<file path="config.mk">
export PLATFORM = ihp-sg13g2
export DESIGN_NAME = br_issue_sched
export DESIGN_NICKNAME = d
export VERILOG_FILES = /design/src/rtl/br_issue_sched.sv
export SDC_FILE = /design/constraint.sdc
export NUM_CORES = 1
export LEC_CHECK = 0
export BUFFER_PORTS_ARGS = -buffer_cell sg13g2_buf_2
export CAP_MARGIN = 20
export CORE_UTILIZATION = 55
export DETAILED_ROUTE_END_ITERATION = 6
export GPL_ROUTABILITY_DRIVEN = 1
export HOLD_SLACK_MARGIN = 0.06
export PLACE_DENSITY_LB_ADDON = 0.25
export SYNTH_ARGS = -nofsm -noshare
export SYNTH_HDL_FRONTEND = slang
export SYNTH_SLANG_ARGS = --single-unit
</file>
<file path="constraint.sdc">
create_clock -name clk -period 2.2 [get_ports clk]
set_input_delay 0.22 -clock clk [delete_from_list [all_inputs] [get_ports clk]]
set_output_delay 0.22 -clock clk [all_outputs]
set_load 0.02 [all_outputs]
</file>
<file path="src/rtl/br_issue_sched.sv">
// In-order issue queue for the branch/jump unit with CDB operand wakeup and a wrong-path drain state.
// Optional build macro BR_SCHED_BYPASS_EN: a head operand arriving on the CDB this cycle issues immediately.
package br_sched_pkg;
    localparam logic [1:0] OP_BR   = 2'd0;
    localparam logic [1:0] OP_JAL  = 2'd1;
    localparam logic [1:0] OP_JALR = 2'd2;

    typedef struct packed {
        logic        valid;
        logic [1:0]  op;
        logic [2:0]  funct3;
        logic [7:0]  rob_idx;
        logic [31:0] pc;
        logic [31:0] imm;
        logic [31:0] rs1_data;
        logic [31:0] rs2_data;
    } reservation_station_t;
endpackage

module br_issue_sched
    import br_sched_pkg::*;
#(
    parameter int DEPTH     = 4,
    parameter int ROB_IDX_W = 4
) (
    input  logic                 clk,
    input  logic                 rst_n,
    input  logic                 dispatch_valid,
    input  reservation_station_t dispatch_entry,
    input  logic                 dispatch_rs1_rdy,
    input  logic                 dispatch_rs2_rdy,
    input  logic [ROB_IDX_W-1:0] dispatch_rs1_tag,
    input  logic [ROB_IDX_W-1:0] dispatch_rs2_tag,
    output logic                 dispatch_ready,
    input  logic                 cdb_valid,
    input  logic [ROB_IDX_W-1:0] cdb_rob_idx,
    input  logic [31:0]          cdb_data,
    input  logic                 issue_ready,
    output reservation_station_t next_execute,
    input  logic                 br_taken,
    input  logic                 flush,
    output logic                 draining
);
    localparam int PTR_W = $clog2(DEPTH);
    localparam int CNT_W = PTR_W + 1;

    typedef enum logic {RUN, DRAIN} state_t;

    state_t               state, state_nxt;
    logic [PTR_W-1:0]     head, tail;
    logic [CNT_W-1:0]     count;
    logic [DEPTH-1:0]     rs1_rdy, rs2_rdy;
    logic [DEPTH-1:0]     wake1, wake2;
    logic [ROB_IDX_W-1:0] rs1_tag [DEPTH];
    logic [ROB_IDX_W-1:0] rs2_tag [DEPTH];
    reservation_station_t ent [DEPTH];

    reservation_station_t head_ent;
    logic                 head_r1, head_r2, head_ok;
    logic                 disp_wake1, disp_wake2;
    logic                 push, pop, taken_hold;

    assign dispatch_ready = rst_n && (count != CNT_W'(DEPTH)) && (state == RUN) && !flush;
    assign push           = dispatch_valid && dispatch_ready;
    assign draining       = (state == DRAIN);
    assign taken_hold     = next_execute.valid && br_taken;
    assign disp_wake1     = cdb_valid && !dispatch_rs1_rdy && (dispatch_rs1_tag == cdb_rob_idx);
    assign disp_wake2     = cdb_valid && !dispatch_rs2_rdy && (dispatch_rs2_tag == cdb_rob_idx);

    always_comb begin
        wake1 = '0;
        wake2 = '0;
        for (int i = 0; i < DEPTH; i++) begin
            wake1[i] = cdb_valid && !rs1_rdy[i] && (rs1_tag[i] == cdb_rob_idx);
            wake2[i] = cdb_valid && !rs2_rdy[i] && (rs2_tag[i] == cdb_rob_idx);
        end
    end

    always_comb begin
        head_ent = ent[head];
        head_r1  = rs1_rdy[head];
        head_r2  = rs2_rdy[head];
`ifdef BR_SCHED_BYPASS_EN
        if (wake1[head]) begin
            head_r1           = 1'b1;
            head_ent.rs1_data = cdb_data;
        end
        if (wake2[head]) begin
            head_r2           = 1'b1;
            head_ent.rs2_data = cdb_data;
        end
`endif
        head_ent.valid = 1'b1;
        // JAL needs no register operand; JALR needs only rs1
        case (head_ent.op)
            OP_JAL:  head_ok = 1'b1;
            OP_JALR: head_ok = head_r1;
            default: head_ok = head_r1 && head_r2;
        endcase
    end

    // The cycle a taken branch sits on next_execute must not issue the wrong-path successor
    assign pop = (state == RUN) && (count != '0) && head_ok && issue_ready && !flush && !taken_hold;

    always_comb begin
        state_nxt = state;
        if (flush)
            state_nxt = RUN;
        else if (state == RUN && taken_hold)
            state_nxt = DRAIN;
    end

    always_ff @(posedge clk or negedge rst_n) begin
        if (!rst_n) begin
            state        <= RUN;
            head         <= '0;
            tail         <= '0;
            count        <= '0;
            rs1_rdy      <= '0;
            rs2_rdy      <= '0;
            next_execute <= '0;
        end else if (flush) begin
            state        <= RUN;
            head         <= '0;
            tail         <= '0;
            count        <= '0;
            rs1_rdy      <= '0;
            rs2_rdy      <= '0;
            next_execute <= '0;
        end else begin
            state   <= state_nxt;
            rs1_rdy <= rs1_rdy | wake1;
            rs2_rdy <= rs2_rdy | wake2;
            if (push) begin
                rs1_rdy[tail] <= dispatch_rs1_rdy | disp_wake1;
                rs2_rdy[tail] <= dispatch_rs2_rdy | disp_wake2;
                tail          <= tail + PTR_W'(1);
            end
            if (pop)
                head <= head + PTR_W'(1);
            if (push && !pop)
                count <= count + CNT_W'(1);
            else if (pop && !push)
                count <= count - CNT_W'(1);
            next_execute <= pop ? head_ent : '0;
        end
    end

    // Payload, tags and operand values carry no reset; ready bits and count qualify them
    always_ff @(posedge clk) begin
        for (int i = 0; i < DEPTH; i++) begin
            if (wake1[i])
                ent[i].rs1_data <= cdb_data;
            if (wake2[i])
                ent[i].rs2_data <= cdb_data;
        end
        if (push) begin
            ent[tail]     <= dispatch_entry;
            rs1_tag[tail] <= dispatch_rs1_tag;
            rs2_tag[tail] <= dispatch_rs2_tag;
            if (disp_wake1)
                ent[tail].rs1_data <= cdb_data;
            if (disp_wake2)
                ent[tail].rs2_data <= cdb_data;
        end
    end
endmodule
</file>
==> After elaboration in Yosys (flattened, before gate mapping) <==
Memories as Yosys holds them, arrays and structs flattened.
Cells that the tools add are included.
{ "word_totals": {"out_inout_bits": 144, "inputBits": 195, "ram_bits": 600, "regBits": 158, "n_memories": 3} }
{ "memory_table": {"columns": ["memory", "depth", "word_bits", "read_ports", "rd_ports_with_merged_regs", "write_ports", "line_no", "source"], "rows": [
  ["ent", 4, 142, 1, 0, 5, "56", "reservation_station_t ent [DEPTH];"],
  ["rs1_tag", 4, 4, 4, 0, 1, "54", "logic [ROB_IDX_W-1:0] rs1_tag [DEPTH];"],
  ["rs2_tag", 4, 4, 4, 0, 1, "55", "logic [ROB_IDX_W-1:0] rs2_tag [DEPTH];"]
]} }
{ "classes": {"magnitude_cmp": 3, "addsub": 4, "n_mux": 50, "bitwise_logic": 7, "reduce_logical": 54, "eq_ne": 13} }
{ "ops": {"columns": ["op", "n"], "rows": [
  ["$mux W142", 2],
  ["$mux W32", 2],
  ["$eq A4 B4 Y1", 10],
  ["$logic_and A1 B1 Y1", 35],
  ["$mux W1", 29],
  ["$mux W4", 4],
  ["$logic_not A1 Y1", 14],
  ["$mux W3", 3],
  ["$bwmux W4", 2],
  ["$mux W2", 4],
  ["$or A4 B4 Y4", 2],
  ["$lt A2 B3 Y1 const B", 2],
  ["$reduce_bool A2 Y1", 3],
  ["$reduce_bool A3 Y1", 2],
  ["$add A2 B1 Y2 const B", 2],
  ["$bmux W1 S2", 2],
  ["$or A1 B1 Y1", 4],
  ["$add A3 B1 Y3 const B", 1],
  ["$ne A3 B3 Y1 const B", 1],
  ["$sub A3 B1 Y3 const B", 1],
  ["$demux W1 S2", 1],
  ["$eq A2 B1 Y1 const B", 1],
  ["$eq A2 B2 Y1 const B", 1],
  ["$ge A2 B1 Y1 const B", 1],
  ["2 further kinds", 2]
]} }

==> Logic depth before layout (Yosys ltp) <==
Gate-level depths: netlist of the first run.
{ "logic_depth": {"word_depth": 12, "mapped_depth": 12, "ltp_nobuf": 6} }

==> Least setup slack after synthesis of the first run <==
No wires, ideal clock.
{ "synth_path": {"kind": "input to register", "start": "input port flush", "end": "memory ent[0][33] in the netlist's numbering", "arrival_ns": 1.283, "stages": 11, "required_time_ns": 2.073, "setup_ns": 0.127, "slack_ns": 0.790, "cell_sequence": "buf_8 > nor2_2 > nand3_1 > buf_4 > nor4_1 > buf_2 > buf_8 > mux2_1 > buf_8 > buf_8 > o21ai_1"} }
{ "synth_lines": {"columns": ["item", "line_no", "source"], "rows": [
  ["start: declaration", "41", "input logic flush,"],
  ["end: declaration", "56", null]
]} }

==> flow_metrics.tcl, run 1 <==
set metrics [dict create \
    fin_crit_ns 2.17 \
    clock-sinks 754 \
    die_w_um 366 \
    seq_area_frac_synth_pct 61.5 \
    grt_pass1_vias 24300 \
    clk_path_buf_depth 3 \
    nWellTaps 0 \
    layout.nets 3802 \
    dieArea_um2 134000 \
    fmax_mhz 461 \
    relSlewSlack_pct 78.0 \
    finalSetupViolCount 0 \
    rsz0062_at_grt "true" \
    max_stage_delay_ns 0.36 \
    area_growth_pct 23.7 \
    wl_metal4_mm 3.69 \
    synth_top_area_cell "dfrbpq_1" \
    std_cell_rows 87 \
    die_y_um 366 \
    grt_overflow 0 \
    finalCritPeriodShare_pct 98.7 \
    hold_class "in2reg" \
    gp_congestion 0.532 \
    start_util_pct 55.4 \
    grt_max_degree 17 \
    io_buffers 337 \
    pwr_density_cell_nw_per_um2 504 \
    wl_metal3_mm 55.4 \
    p_total_mw 37.5 \
    clock_latency_ns 0.35 \
    crit_buf_inv 4 \
    ys_ff_latch 754 \
    cts-buffers-inserted 112 \
    cpMostUsedCell "buf_1" \
    drv_fanout 1 \
    first_pass_iters 4 \
    synth_cell_types 30 \
    antenna_found_initial 0 \
    htree_levels 4 \
    avgViaCountPerCell 6.31 \
    cts_root_buffer "buf_16" \
    drv_slew 0 \
    n_antenna_cell 0 \
    hold_viol_final 0 \
    ios 339 \
    core_area_um2 109000 \
    num_vias 22800 \
    fin_cells 3607 \
    placedCellCount 3354 \
    ir_drop_mv 9.22 \
    track_usage_pct 11.9 \
    multi_input_comb_area_um2 19900 \
    worstPathArrival_ns 2.38 \
    path_clk_slew_ns 0.02 \
    final_cell_mix "dfrbpq_1, tiehi, buf_2" \
    setup_ws_ns 0.0286 \
    mostFrequentLayoutCell "dfrbpq_1" \
    metal2_length_mm 65.3 \
    syn_inst 2325 \
    ant_nets 0 \
    drt-initial-drc-count 1273 \
    routed_wl_mm 124 \
    end_kind "flip-flop" \
    wl_per_cell_um 34.5 \
    dpl.hpwl_mm 93.8 \
    status "complete, but fails checks" \
    yosysWarnings 1 \
    place_ws_ns 0.0677 \
    critPathTopFamily "buffers and inverters" \
    final.fill_count 4557 \
    seqCellArea_um2 36900 \
    synth_top_cell_area_share_pct 61.5 \
    synthTopCellsByArea "dfrbpq_1, mux2_1, mux4_1, a22oi_1, o21ai_1" \
    worst_slew_pin_slew_ns 0.552 \
    cp_max_fo 8 \
    critical_path.cell_chain "dlygate4sd3_1 -> buf_2 -> nor2_2 -> nand3_1 -> nor4_2 -> buf_1 -> and2_1 -> buf_1 -> a22oi_1 -> o21ai_1" \
    required_ns 2.41 \
    cap_violations 0 \
    violations "fanout limit" \
    worst_clock_skew_ns 0.0162 \
    drive_gt1_share_pct 13.6 \
    worst_setup_path_start_kind "primary input" \
    synth_area_um2 60100 \
    cpMaxStageDelayCell "dlygate4sd3_1" \
    cts_tree "built" \
    crit_type "in2reg" \
    p_leak_nw 2730 \
    drc 0 \
    grt_pass1_wl_mm 186 \
    synth.avg_cell_area_um2 25.9 \
]
tightest hold or removal path: cells and delay by family:
| kind | cells | cell delay, ns |
|---|---|---|
| buffers and inverters | 1 | 0.07 |
| AOI/OAI and AO/OA | 2 | 0.10 |
per-layer routing:
metal	global-route usage [%]	up-vias	share of wire, %
Metal4	0.154	10	3.0
Metal2	29.0	10800	52
Metal5	0	-	0.025
Metal1	-	11400	-
Metal3	19.3	600	45
path summary, 6_finish.rpt:
kind                                         start               end  slack, ns  cells past startpoint
worst min-delay path            dispatch_entry[48]        ent[1][48]       0.11                      3
worst max-delay path                         flush        ent[0][25]       0.03                     10
worst max register to register            count[1]        ent[0][25]       0.17                      8
min in group asynchronous                    rst_n        rs1_rdy[0]       0.17                      1
max in group asynchronous                    rst_n  next_execute[65]       0.73                      6
worst min register to register          ent[2][88]        ent[2][88]       0.31                      1
synth_stat cells:
cell / count
mux2_1: 347
tiehi: 1
inv_1: 55
nor4_1: 5
nor4_2: 1
dfrbpq_1: 754
buf_2: 57
nand3_1: 4
xnor2_1: 10
a21oi_1: 6
nand2_1: 8
mux4_1: 143
buf_4: 60
buf_1: 48
nand2_2: 1
nor2_1: 8
xor2_1: 28
a21o_1: 2
nor2b_1: 10
nand4_1: 12
and2_1: 155
buf_8: 55
and4_1: 1
nand2b_1: 2
and3_1: 3
a22oi_1: 260
nor3_1: 12
nor2_2: 1
o21ai_1: 263
a221oi_1: 13
area by class of cell:
cell class              instances  area share (%)
repair buffers                793            10.4
multi-input cells            1295            26.7
inverters                      55           0.403
tie cells                     596            5.82
clock buffers                 114            6.95
flip-flops and latches        754            49.7
power by group:
group	total, mW	internal (mW)	switching, mW
Combinational	3.36	1.84	1.52
Sequential	22.6	21.8	0.863
Clock	11.5	7.52	3.96
Total	37.5	31.1	6.33
flip-flops by register name (all words and copies together), names as in the netlist:
signal        cells
ent             564
head              2
rs1_rdy           4
draining          1
rs1_tag          16
rs2_tag          16
count             3
next_execute    142
tail              2
rs2_rdy           4
stage by stage:
step | hold slack (ns) | TNS (ns) | instance area (µm²) | util [%]
2_1_floorplan | 0.286 | 0 | 64400 | -
3_3_place_gp | 0.308 | 0 | 66900 | 61.6
3_5_place_dp | 0.309 | 0 | 66900 | 61.6
4_1_cts | 0.0611 | 0 | 74200 | 68.3
5_1_grt | 0.0657 | -0.00428 | 74400 | 68.5
6_report | 0.114 | 0 | 74400 | 68.5
logic make-up (layout without fill, tap and decap cells):
logic type,after synthesis,in the layout,synth area share (%)
AO/OA/AOI/OAI,544,544,9.11
XOR/XNOR,38,38,0.918
buffers and inverters,275,962,5.55
flip-flops,754,754,61.5
multiplexers,490,490,19.5
other,1,596,0.0121
AND/OR/NAND/NOR,223,223,3.42
what timing repair did:
| item | in CTS | in global routing |
|---|---|---|
| hold buffers | 132 | 7 |
| endpoints found under the setup margin | 0 | 76 |
| setup buffers | 0 | 0 |
| hold endpoints to repair | 440 | 16 |
| gates resized for setup | 0 | 4 |
No activity file was read; power rests on OpenSTA's default activity.
==> inputs of run 2 (changes only) <==
Settings changed: GPL_TIMING_DRIVEN set to 0.
==> run 2 against run 1 <==
The flow still finishes with violations (fanout limit). Core utilization up 1.6 points. Die area unchanged. Combinational power up 3%. Sequential power about the same. Clock skew down 0.0052 ns. Final area up 2.3%. Via count up 3.0%. Clock-buffer cell count unchanged. Sequential share of layout area down 1.1 points. Register-to-register slack worse by 0.03 ns. Worst hold slack worse by 0.0056 ns. Worst setup slack better by 0.095 ns.
==> flow_metrics.tcl, run 2 (same netlist as run 1, synthesis figures left out) <==
set metrics [dict create \
    required_ns 2.41 \
    hold_viol_final 0 \
    multi_input_comb_area_um2 19800 \
    relSlewSlack_pct 77.5 \
    final_util_pct 70.1 \
    dieArea_um2 134000 \
    io_buffers 324 \
    largest_register_ffs 564 \
    rsz0062_at_grt "false" \
    largestRegisters "ent (564), next_execute (142)" \
    finalCritPeriodShare_pct 94.4 \
    gp_congestion 0.515 \
    drv_slew 0 \
    wl_per_cell_um 37.4 \
    p_leak_nw 2670 \
    ant_nets 0 \
    crit_type "in2reg" \
    routed_wl_mm 138 \
    worst_r2r_path_depth 12 \
    mostFrequentLayoutCell "dfrbpq_1" \
    drt-initial-drc-count 1505 \
    path_clk_slew_ns 0.02 \
    cts-buffers-inserted 112 \
    dpl.hpwl_mm 103 \
    final_cell_mix "dfrbpq_1, tiehi, buf_2" \
    holdWs_ns 0.108 \
    cts_setup_buffers 0 \
    hold_class "in2reg" \
    grt_pass1_wl_mm 201 \
    cts_tree "built" \
    drv_fanout 1 \
    ios 339 \
    fmax_mhz 482 \
    n_antenna_cell 0 \
    num_vias 23400 \
    die_y_um 366 \
    track_usage_pct 13.1 \
    start_util_pct 55.4 \
    clock_latency_ns 0.35 \
    regToRegSetupSlack_ns 0.14 \
    grt_overflow 0 \
    r2r_start "count[1]" \
    crit_end "ent[3][30]" \
    worst_slew_pin_slew_ns 0.564 \
    antenna_found_initial 0 \
    area_growth_pct 26.6 \
    grt_max_degree 17 \
    die_w_um 366 \
    regMostFlops "ent" \
    cp_max_fo 8 \
    status "complete, but fails checks" \
    drc 0 \
    layout.nets 3872 \
    worst_clock_skew_ns 0.0110 \
    worstPathArrival_ns 2.28 \
    grt_pass1_vias 24700 \
    fin_crit_ns 2.08 \
    cap_violations 0 \
    seqCellArea_um2 36900 \
    first_pass_iters 5 \
    nWellTaps 0 \
    final.fill_count 4460 \
    worst_setup_path_start_kind "primary input" \
    clk_path_buf_depth 3 \
    core_area_um2 109000 \
    std_cell_rows 87 \
    pwr_density_cell_nw_per_um2 494 \
    crit_start "rst_n" \
    clock-sinks 754 \
    htree_levels 4 \
    drive_gt1_share_pct 17.2 \
    avgViaCountPerCell 6.37 \
    ir_drop_mv 11.0 \
    end_kind "flip-flop" \
    violations "fanout limit" \
    finalSetupViolCount 0 \
    rr_endpoint "ent[2][20]" \
    cts_root_buffer "buf_16" \
]
run 2: report_power, final:
group | internal (mW) | switching (mW)
registers | 21.8 | 0.848
clock network | 7.52 | 3.97
logic | 1.92 | 1.55
run 2: worst min path at each step:
| stage | startpoint | cells past startpoint | slack (ns) | endpoint |
|---|---|---|---|---|
| final | dispatch_entry[62] | 3 | 0.11 | ent[2][62] |
| after global routing | dispatch_entry[57] | 3 | 0.06 | ent[0][57] |
| after CTS | dispatch_entry[41] | 3 | 0.06 | ent[2][41] |
| after detailed placement | ent[0][119] | 1 | 0.31 | ent[0][119] |
| after global placement | rs1_tag[0][1] | 2 | 0.31 | rs1_tag[0][1] |
| after floorplan | rs2_rdy[3] | 2 | 0.29 | rs2_rdy[3] |
run 2: layout make-up:
cell class	count	share of cell area, %
inverter	55	0.393
tie	596	5.68
sequential	754	48.5
multi-input combinational	1295	26.1
timing repair buffer	643	8.53
clock buffer	114	6.80
buffer	220	3.99
run 2: what timing repair did:
action,CTS,global route
setup endpoints to repair,384,71
cloned,0,0
hold endpoints to repair,414,0
resized for setup,7,12
hold buffers,132,0
run 2: metrics by stage:
| step | setup WS [ns] | total power, mW | setup TNS, ns | instance area, µm² | cells |
|---|---|---|---|---|---|
| 6_report | 0.124 | 37.6 | 0 | 76100 | 3677 |
| 5_1_grt | 0.00305 | 38.5 | 0 | 76100 | 3677 |
| 4_1_cts | 0.00365 | 37.5 | 0 | 76100 | 3677 |
| 3_5_place_dp | -0.907 | 25.9 | -269.55 | 68700 | 3432 |
| 3_3_place_gp | -1.35 | 25.6 | -826.94 | 67400 | 3244 |
| 2_1_floorplan | 0.790 | 24.8 | 0 | 64400 | 2920 |
run 2: critical path, cell delays in order:
cell     delay (ns)
buf_2          0.18
buf_2          0.18
buf_2          0.17
and3_1         0.14
buf_2          0.10
nand4_1        0.13
buf_4          0.11
buf_1          0.21
and2_1         0.12
buf_2          0.14
buf_4          0.12
buf_1          0.20
a22oi_1        0.16
o21ai_1        0.10
run 2: per-layer routing:
metal / wire, µm / part of all wire (%) / up-vias / track usage [%]
Metal1: - / - / 11500 / -
Metal2: 71100 / 52 / 11100 / 31.6
Metal3: 60700 / 44 / 825 / 21.2
Metal4: 5760 / 4.2 / 17 / 0.699
Metal5: 79 / 0.057 / - / 0.0180
==> inputs of run 3 (changes only) <==
==> constraint.sdc (replaced) <==
create_clock -name clk -period 2.2 [get_ports clk]
set_input_delay 0.11 -clock clk [delete_from_list [all_inputs] [get_ports clk]]
set_output_delay 0.11 -clock clk [all_outputs]
set_load 0.02 [all_outputs]
==> run 3 against run 2 <==
The run still ends with fanout limit unresolved. Routed wire length rose by 1.2%. Combinational power up 4%. First-iteration DRC count up 5.4%. Critical path depth stayed put. Fmax fell by 3.8%. Register-to-register slack lost 0.06 ns. Worst setup slack worse by 0.083 ns. Final area rose by 1.1%. Sequential cell count did not move.
==> flow_metrics.tcl, run 3 (same netlist as run 1, synthesis figures left out) <==
set metrics [dict create \
    gp_congestion 0.515 \
    grt_max_degree 17 \
    drv_fanout 1 \
    fmax_mhz 463 \
    ant_nets 0 \
    n_antenna_cell 0 \
    ir_drop_mv 10.3 \
    relSlewSlack_pct 78.1 \
    violations "fanout limit" \
    regToRegSetupSlack_ns 0.08 \
    r2r_start "draining" \
    routed_wl_mm 139 \
    die_y_um 366 \
    regMostFlops "ent" \
    fin_cells 3727 \
    htree_levels 4 \
    clock-sinks 754 \
    cap_violations 0 \
    worst_clock_skew_ns 0.0123 \
    place_ws_ns -0.797 \
    p_total_mw 37.7 \
    nWellTaps 0 \
    whs_path_depth 2 \
    worst_setup_path_start_kind "primary input" \
    drv_slew 0 \
    finalCritPeriodShare_pct 98.1 \
    wl_per_cell_um 37.4 \
    avgViaCountPerCell 6.38 \
    dieArea_um2 134000 \
    rr_endpoint "ent[2][45]" \
    design_area_um2 76900 \
    cp_max_fo 8 \
    setup_ws_ns 0.0409 \
    layout.nets 3922 \
    worstPathArrival_ns 2.39 \
    clk_path_buf_depth 3 \
    start_util_pct 55.4 \
    finalSetupViolCount 0 \
    cts-buffers-inserted 112 \
    placedCellCount 3432 \
    std_cell_rows 87 \
    required_ns 2.43 \
    first_pass_iters 5 \
    hold_class "in2reg" \
    drive_gt1_share_pct 17.0 \
    status "complete, but fails checks" \
    grt_pass1_wl_mm 204 \
    worst_slew_pin_slew_ns 0.548 \
    hold_viol_final 0 \
    area_growth_pct 27.9 \
    grt_overflow 0 \
    cts_tree "built" \
    min_to "rs2_tag[2][1]" \
    track_usage_pct 13.3 \
    largestRegisters "ent (564), next_execute (142)" \
    pwr_density_cell_nw_per_um2 491 \
    grt_pass1_vias 25100 \
    worst_r2r_path_depth 12 \
    final.fill_count 4382 \
    die_w_um 366 \
    fin_crit_ns 2.16 \
    crit_type "in2reg" \
    placed_area_um2 68700 \
    mostFrequentLayoutCell "dfrbpq_1" \
    ios 339 \
    hold_path.startpoint "dispatch_rs2_tag[1]" \
    antenna_found_initial 0 \
    core_area_um2 109000 \
    num_vias 23800 \
    cts_root_buffer "buf_16" \
    drt-initial-drc-count 1586 \
    p_leak_nw 2640 \
    io_buffers 324 \
    final_cell_mix "dfrbpq_1, tiehi, buf_2" \
    path_clk_slew_ns 0.02 \
    end_kind "flip-flop" \
    clock_latency_ns 0.35 \
    dpl.hpwl_mm 103 \
    final_util_pct 70.8 \
    drc 0 \
    largest_register_ffs 564 \
]
## run 3: cell type report
class | instances | area [µm²] | share of cell area (%)
Buffer | 220 | 3040 | 3.95
Tie cell | 596 | 4330 | 5.62
Inverter | 55 | 299 | 0.389
Timing Repair Buffer | 693 | 7290 | 9.48
Sequential cell | 754 | 36900 | 48.0
Clock buffer | 114 | 5170 | 6.72
Multi-Input combinational cell | 1295 | 19800 | 25.8
## run 3: critical path, stage by stage
cell           delay [ns]
dlygate4sd3_1        0.38
buf_8                0.10
nor2_2               0.13
nand3_1              0.12
buf_4                0.12
nor4_2               0.15
buf_2                0.13
buf_8                0.11
mux2_1               0.18
buf_8                0.10
buf_8                0.08
buf_1                0.18
o21ai_1              0.11
dlygate4sd3_1        0.38
## run 3: per-layer routing
layer / vias to the layer above / track usage [%] / routed length (µm)
Metal2: 11200 / 32.2 / 71500
Metal5: - / 0.0180 / 252
Metal1: 11600 / - / -
Metal3: 908 / 21.2 / 60900
Metal4: 32 / 0.731 / 6580
## run 3: repair_timing
item                                    CTS  global route
hold buffers                            180             0
pin swaps                                 0             1
resized for setup                         5            16
endpoints found under the setup margin  304            67
setup buffers                             0             2
hold endpoints to repair                605             0
## run 3: stage by stage
| step | setup TNS [ns] | hold WS [ns] |
|---|---|---|
| final | 0 | 0.0945 |
| after global routing | -0.0160 | 0.0634 |
| after CTS | 0 | 0.0604 |
| after detailed placement | -208.09 | 0.253 |
| after global placement | -742.35 | 0.250 |
| after floorplan | 0 | 0.207 |
## run 3: how the worst max path moves through the flow
stage / to / from / cells after the start
finish: ent[2][45] / flush / 14
global route: ent[2][45] / draining / 12
CTS: ent[2][136] / rst_n / 12
detailed placement: ent[1][140] / rst_n / 15
global placement: ent[2][56] / rst_n / 9
floorplan: ent[0][33] / draining / 10
## run 3: power by group
part	switching [mW]	internal, mW	total [mW]
clock	3.98	7.52	11.5
sequential	0.855	21.8	22.6
combinational	1.59	2.02	3.61
total	6.42	31.3	37.7
